### config.mk
export PLATFORM = asap7
export DESIGN_NAME = reg_file_2r1w
export DESIGN_NICKNAME = d
export VERILOG_FILES = /design/src/rtl/reg_file_pkg.sv /design/src/rtl/reg_file_2r1w_scoreboard.sv /design/src/rtl/reg_file_2r1w.sv
export SDC_FILE = /design/constraint.sdc
export NUM_CORES = 2
export LEC_CHECK = 0
export ABC_AREA = 1
export BUFFER_PORTS_ARGS = -buffer_cell BUFx3_ASAP7_75t_R
export CAP_MARGIN = 0
export CORE_MARGIN = 1
export CORE_UTILIZATION = 28
export CORNER = BC
export DETAILED_ROUTE_END_ITERATION = 12
export SYNTH_ARGS = -nofsm -noshare
export SYNTH_HDL_FRONTEND = slang
export SYNTH_HIERARCHICAL = 1
export SYNTH_MINIMUM_KEEP_SIZE = 0
export SYNTH_SLANG_ARGS = --single-unit
### constraint.sdc
# times in ps, capacitances in fF
create_clock -name clk -period 275 [get_ports clk]
set_clock_uncertainty 20 [all_clocks]
set_input_delay 55 -clock clk [delete_from_list [all_inputs] [get_ports clk]]
set_output_delay 55 -clock clk [all_outputs]
set_load 1 [all_outputs]
### src/rtl/reg_file_pkg.sv
// Shared constants and types for the two-read/one-write register file and its
// reservation scoreboard.
package reg_file_pkg;

    localparam int DEFAULT_DATA_W   = 32;
    localparam int DEFAULT_NUM_REGS = 32;
    localparam int DEFAULT_ADDR_W   = $clog2(DEFAULT_NUM_REGS);

    localparam logic [DEFAULT_ADDR_W-1:0] ZERO_ADDR = '0;

    typedef logic [DEFAULT_ADDR_W-1:0] reg_addr_t;
    typedef logic [DEFAULT_DATA_W-1:0] reg_data_t;

endpackage

### src/rtl/reg_file_2r1w_scoreboard.sv
// Per-register busy scoreboard: decode reserves a destination, writeback
// releases it. A same-cycle reserve of the written register wins.
module reg_scoreboard
    import reg_file_pkg::*;
#(
    parameter int NUM_REGS = DEFAULT_NUM_REGS,
    parameter int ADDR_W   = $clog2(NUM_REGS),
    parameter bit ZERO_REG = 1'b1
) (
    input  logic                clk,
    input  logic                rst_n,
    input  logic                wr_en,
    input  logic [ADDR_W-1:0]   wr_addr,
    input  logic                rsv_en,
    input  logic [ADDR_W-1:0]   rsv_addr,
    output logic                rsv_ready,
    output logic [NUM_REGS-1:0] busy_vec
);

    logic [NUM_REGS-1:0] busy_q;
    logic [NUM_REGS-1:0] busy_d;
    logic                wr_hits_rsv;
    logic                rsv_is_zero;

    // A write landing on the same edge frees the slot, so a pending
    // reservation can be re-issued without a bubble.
    always_comb begin
        wr_hits_rsv = wr_en && (wr_addr == rsv_addr);
        rsv_is_zero = ZERO_REG && (rsv_addr == ADDR_W'(ZERO_ADDR));
        rsv_ready   = rsv_is_zero || !busy_q[rsv_addr] || wr_hits_rsv;
    end

    always_comb begin
        busy_d = busy_q;
        if (wr_en) begin
            busy_d[wr_addr] = 1'b0;
        end
        if (rsv_en && rsv_ready) begin
            busy_d[rsv_addr] = 1'b1;
        end
        if (ZERO_REG) begin
            busy_d[0] = 1'b0;
        end
    end

    always_ff @(posedge clk) begin
        if (!rst_n) begin
            busy_q <= '0;
        end else begin
            busy_q <= busy_d;
        end
    end

    assign busy_vec = busy_q;

endmodule

### src/rtl/reg_file_2r1w.sv
// Two synchronous read ports, one write port, reservation scoreboard.
// Define REG_FILE_BYPASS_EN for write-first read/write collisions (default read-first).
module reg_file_2r1w
    import reg_file_pkg::*;
#(
    parameter int DATA_W   = DEFAULT_DATA_W,
    parameter int NUM_REGS = DEFAULT_NUM_REGS,
    parameter int ADDR_W   = $clog2(NUM_REGS),
    parameter bit ZERO_REG = 1'b1
) (
    input  logic                clk,
    input  logic                rst_n,
    input  logic                rd_en,
    input  logic [ADDR_W-1:0]   rs1_addr,
    input  logic [ADDR_W-1:0]   rs2_addr,
    output logic [DATA_W-1:0]   rs1_data,
    output logic [DATA_W-1:0]   rs2_data,
    output logic                rd_valid,
    output logic                rs1_busy,
    output logic                rs2_busy,
    input  logic                wr_en,
    input  logic [ADDR_W-1:0]   wr_addr,
    input  logic [DATA_W-1:0]   wr_data,
    input  logic                rsv_en,
    input  logic [ADDR_W-1:0]   rsv_addr,
    output logic                rsv_ready,
    output logic [NUM_REGS-1:0] busy_vec
);

    logic [DATA_W-1:0] regs_q [NUM_REGS];
    logic [DATA_W-1:0] regs_d [NUM_REGS];

    logic [DATA_W-1:0] rs1_data_q, rs1_data_d;
    logic [DATA_W-1:0] rs2_data_q, rs2_data_d;
    logic              rs1_busy_q, rs1_busy_d;
    logic              rs2_busy_q, rs2_busy_d;
    logic              rd_valid_q, rd_valid_d;

    logic wr_is_zero;
    logic rs1_is_zero;
    logic rs2_is_zero;

    reg_scoreboard #(
        .NUM_REGS (NUM_REGS),
        .ADDR_W   (ADDR_W),
        .ZERO_REG (ZERO_REG)
    ) u_scoreboard (
        .clk       (clk),
        .rst_n     (rst_n),
        .wr_en     (wr_en),
        .wr_addr   (wr_addr),
        .rsv_en    (rsv_en),
        .rsv_addr  (rsv_addr),
        .rsv_ready (rsv_ready),
        .busy_vec  (busy_vec)
    );

    always_comb begin
        wr_is_zero  = ZERO_REG && (wr_addr  == ADDR_W'(ZERO_ADDR));
        rs1_is_zero = ZERO_REG && (rs1_addr == ADDR_W'(ZERO_ADDR));
        rs2_is_zero = ZERO_REG && (rs2_addr == ADDR_W'(ZERO_ADDR));
    end

    always_comb begin
        regs_d = regs_q;
        if (wr_en && !wr_is_zero) begin
            regs_d[wr_addr] = wr_data;
        end
    end

    // Read outputs hold their last values while rd_en is low.
    always_comb begin
        rs1_data_d = rs1_data_q;
        rs2_data_d = rs2_data_q;
        rs1_busy_d = rs1_busy_q;
        rs2_busy_d = rs2_busy_q;
        rd_valid_d = rd_en;
        if (rd_en) begin
            rs1_data_d = regs_q[rs1_addr];
            rs2_data_d = regs_q[rs2_addr];
            rs1_busy_d = busy_vec[rs1_addr];
            rs2_busy_d = busy_vec[rs2_addr];
`ifdef REG_FILE_BYPASS_EN
            if (wr_en && (wr_addr == rs1_addr)) begin
                rs1_data_d = wr_data;
                rs1_busy_d = 1'b0;
            end
            if (wr_en && (wr_addr == rs2_addr)) begin
                rs2_data_d = wr_data;
                rs2_busy_d = 1'b0;
            end
`endif
            // Register 0 is applied last so it overrides any bypass.
            if (rs1_is_zero) begin
                rs1_data_d = '0;
                rs1_busy_d = 1'b0;
            end
            if (rs2_is_zero) begin
                rs2_data_d = '0;
                rs2_busy_d = 1'b0;
            end
        end
    end

    always_ff @(posedge clk) begin
        if (!rst_n) begin
            for (int i = 0; i < NUM_REGS; i++) begin
                regs_q[i] <= '0;
            end
            rs1_data_q <= '0;
            rs2_data_q <= '0;
            rs1_busy_q <= 1'b0;
            rs2_busy_q <= 1'b0;
            rd_valid_q <= 1'b0;
        end else begin
            regs_q     <= regs_d;
            rs1_data_q <= rs1_data_d;
            rs2_data_q <= rs2_data_d;
            rs1_busy_q <= rs1_busy_d;
            rs2_busy_q <= rs2_busy_d;
            rd_valid_q <= rd_valid_d;
        end
    end

    assign rs1_data = rs1_data_q;
    assign rs2_data = rs2_data_q;
    assign rs1_busy = rs1_busy_q;
    assign rs2_busy = rs2_busy_q;
    assign rd_valid = rd_valid_q;

endmodule

==> results.md <==
* Outcome: finished with violations
* Failing checks: setup timing
* Psw at about 4.0 mW
* Hold Path Depth at 5
* DR vias at about 83000
* Setup WS post-layout at -18.1 ps
* Power Internal at 10.2 mW
* Fmax at roughly 3400 MHz
* CP max stage cell: DFFHQNx1
* First-pass DRT Iterations at 4
* Core box area at around 0.0038 mm2
* Placed insts at 9127
* Post-Layout Cell Count at approximately 9400
* Largest net degree at the start of global routing at 69
* Setup tns final at -94.1 ps
* Full die area at about 0.0040 mm2
* Placed Area at ~0.0011 mm2
* DR iter-0 viols at around 1800
* Clock Tree Buf Depth at 3
* Logic pwr share at between 10% and 20%
* Post-Synthesis Cell Area at between 0.001 and 0.0015 mm2
* Post-synth top area cell: DFFHQNx1
* Syn. warnings at 33
* Pwr Density at between 10000 and 15000 mW/mm2
* Estimated wirelength of the detail-placed design at 22.9 mm
* Nets at 8750
* Most frequent cell after synthesis: NAND2x1
* Row count at roughly 230
* Area share of the largest cell type after synthesis at 30.1%
* Main area contributors after synthesis: DFFHQNx1, NAND2x1, AOI21x1
* Antenna-violating nets left at 0
* # DRC at 0
* R2r worst-path depth at 12
* Crit. End Element: output port
* Crit Path Class: flip-flop to output port
* Height of the die at between 60 and 70 um
* Sequential cell area fraction in the yosys report at 30.1%
* Worst-path clk slew at roughly 18 ps
* Slew of the pin with the lowest slew margin at 207 ps
* WL/cell at around 3.6 um
* IO Port Bufs at about 160
* Total Wirelength at between 30 and 40 mm
* Syn Inst Count at between 8000 and 9000
* RSZ-0062 raised after global routing: yes
* Post-synthesis async set-or-reset flop share at 0%
* CP Max Fanout at 2
* # clock sinks at approximately 1100
* Peak supply drop at ~8.7 mV
* MaxCap Viol Count at 0
* Hold Violations, Final at 0
* Root Driver: BUFx16f
* Clock Power Share at 40.3%
* Clk Latency, worst-skew pair at ~87 ps
* Finished layout cell area at 0.00114 mm2
* Post-layout min period at between 200 and 300 ps
* Main synth FF type: DFFHQNx1
* Via count of the first global-routing pass at roughly 71000
* Sequential Area at roughly 320 um2
* Layout fillers at ~16000
* Sequential power share at 43.6%
* Startpoint Class: flip-flop
* Syn_area_per_cell at roughly 0.12 um2
* Synth cell count leaders: NAND2x1, AOI21x1, DFFHQNx1
* Area taken by multi-input logic gates at approximately 650 um2
* Arr. time, crit path at ~220 ps
* Final setup violation count at 12
* Initial core utilization at roughly 28%
* CP required at ~200 ps
* Slew Viols, Final at 0
* CTS tree: done
* Global-route wire length before repair at about 48 mm
* Worst path cell trace: NOR2x1 > OAI21x1 > AOI21x1 > NOR2x1 > NAND2x1 > OAI21x1 > BUFx3
* Final GP Congestion at between 0.5 and 0.6
* Gr ovfl total at 0
* Global Route Usage Sum at ~10%
* Worst Hold Class: primary input to flip-flop
* CP max stage delay at between 40 and 50 ps
* Post-synth cell types at 32
* Die width at ~63 um
* Ratio of cells with drive above 1 in the final layout at around 24%
* Syn Nets at around 8600
* Antenna diode count at 0
* Leakage at around 730 nW
* Register bit total from synthesis at 1090
* Total CTS buffers at 58
* H-tree lvl count at 2
* Synth-to-Final Area Change at 7.83%
* Sw Share at around 28%
* Vias/cell at ~8.8
* Final Cycle Share at 107%
* IO Count at about 160
* Slew margin rel. at between 30% and 40%
-- flip-flops by register name (all words and copies together) (netlist names) --
name and count:
regs_q 992, u_scoreboard/busy_vec 31, rs2_busy 1, rs2_data 32
rs1_data 32, rs1_busy 1, rd_valid 1
-- routing by layer --
metal / share of wire (%) / wire length (um) / track usage (%)
M7: 0.0029 / 1 / 0
M6: 0.021 / 7 / 0
M5: 1.9 / 631 / 1.26
M2: 38 / 12800 / 23.7
M3: 47 / 15800 / 19.1
M4: 14 / 4630 / 3.44
-- path summary, 6_finish.rpt --
kind	start	end	slack [ps]
setup / recovery	u_scoreboard/busy_vec[28]	rsv_ready	-18
hold / removal	rd_en	rs2_data[19]	12
setup reg to reg	u_scoreboard/busy_vec[28]	u_scoreboard/busy_vec[15]	40
hold reg to reg	rs1_data[16]	rs1_data[16]	26
-- cell usage in the layout, fill, tap and decap left out, types with 68 or more instances in the layout --
master,Yosys,layout
NOR2x1,1071,1071
BUFx3,258,490
NAND2x1,2047,2047
AOI21x1,1216,1216
INVx1,172,163
BUFx6f,38,296
BUFx24,0,68
OAI21x1,875,875
BUFx2,509,174
OA211x2,992,992
DFFHQNx1,1090,1090
-- critical path, delay by kind of cell, from the launching register on --
| kind | cells | cell delay, ps |
|---|---|---|
| compound gates | 3 | 37 |
| buf+inv | 1 | 15 |
| flops | 1 | 44 |
| simple gates | 3 | 31 |
-- through the flow --
step | total power [mW] | setup slack, ps | utilization [%] | hold WS (ps)
after global placement | 8.60 | -53.6 | 29.0 | 26.0
after detailed placement | 8.61 | -57.3 | 29.0 | 26.3
final | 14.2 | -18.1 | 30.3 | 12.4
after floorplan | 8.13 | 6.45 | - | 26.6
after CTS | 14.2 | -35.8 | 30.2 | 0.655
after global routing | 14.5 | -31.4 | 30.3 | 12.5
-- cell type report --
type,instances,share of cell area (%)
clock inverter,23,0.244
inverter,179,0.768
tie,1,0.00385
tap,683,1.75
clock buffer,87,2.67
timing repair buffer,969,9.11
multi-input combinational,6394,57.5
sequential,1090,27.9
-- repair_timing --
action	in CTS	in global routing
hold buffers	165	0
endpoints found under the hold margin	1052	0
gates cloned	0	0
setup endpoints to repair	1	1
setup buffers	22	2
pin swaps	3	1
gates resized for setup	4	0
-- power groups by stage --
stage	combinational, mW	clock [mW]	sequential (mW)
final	2.29	5.74	6.20
after global routing	2.36	5.92	6.20
after CTS	2.27	5.74	6.21
after detailed placement	2.20	0	6.41
after global placement	2.19	0	6.41
after floorplan	1.73	0	6.40
-- logic make-up (layout without fill, tap and decap cells) --
kind of cell              after synthesis  in the layout  synth area share, %
other                                   1              1              0.00415
buffers and inverters                1063           1258                 7.85
AOI/OAI and AO/OA                    3133           3133                 34.5
xor gates and xnor gates                5              5               0.0760
DFF                                  1090           1090                 30.1
and+or+nand+nor                      3256           3256                 27.4
No activity file was read; power rests on OpenSTA's default activity.
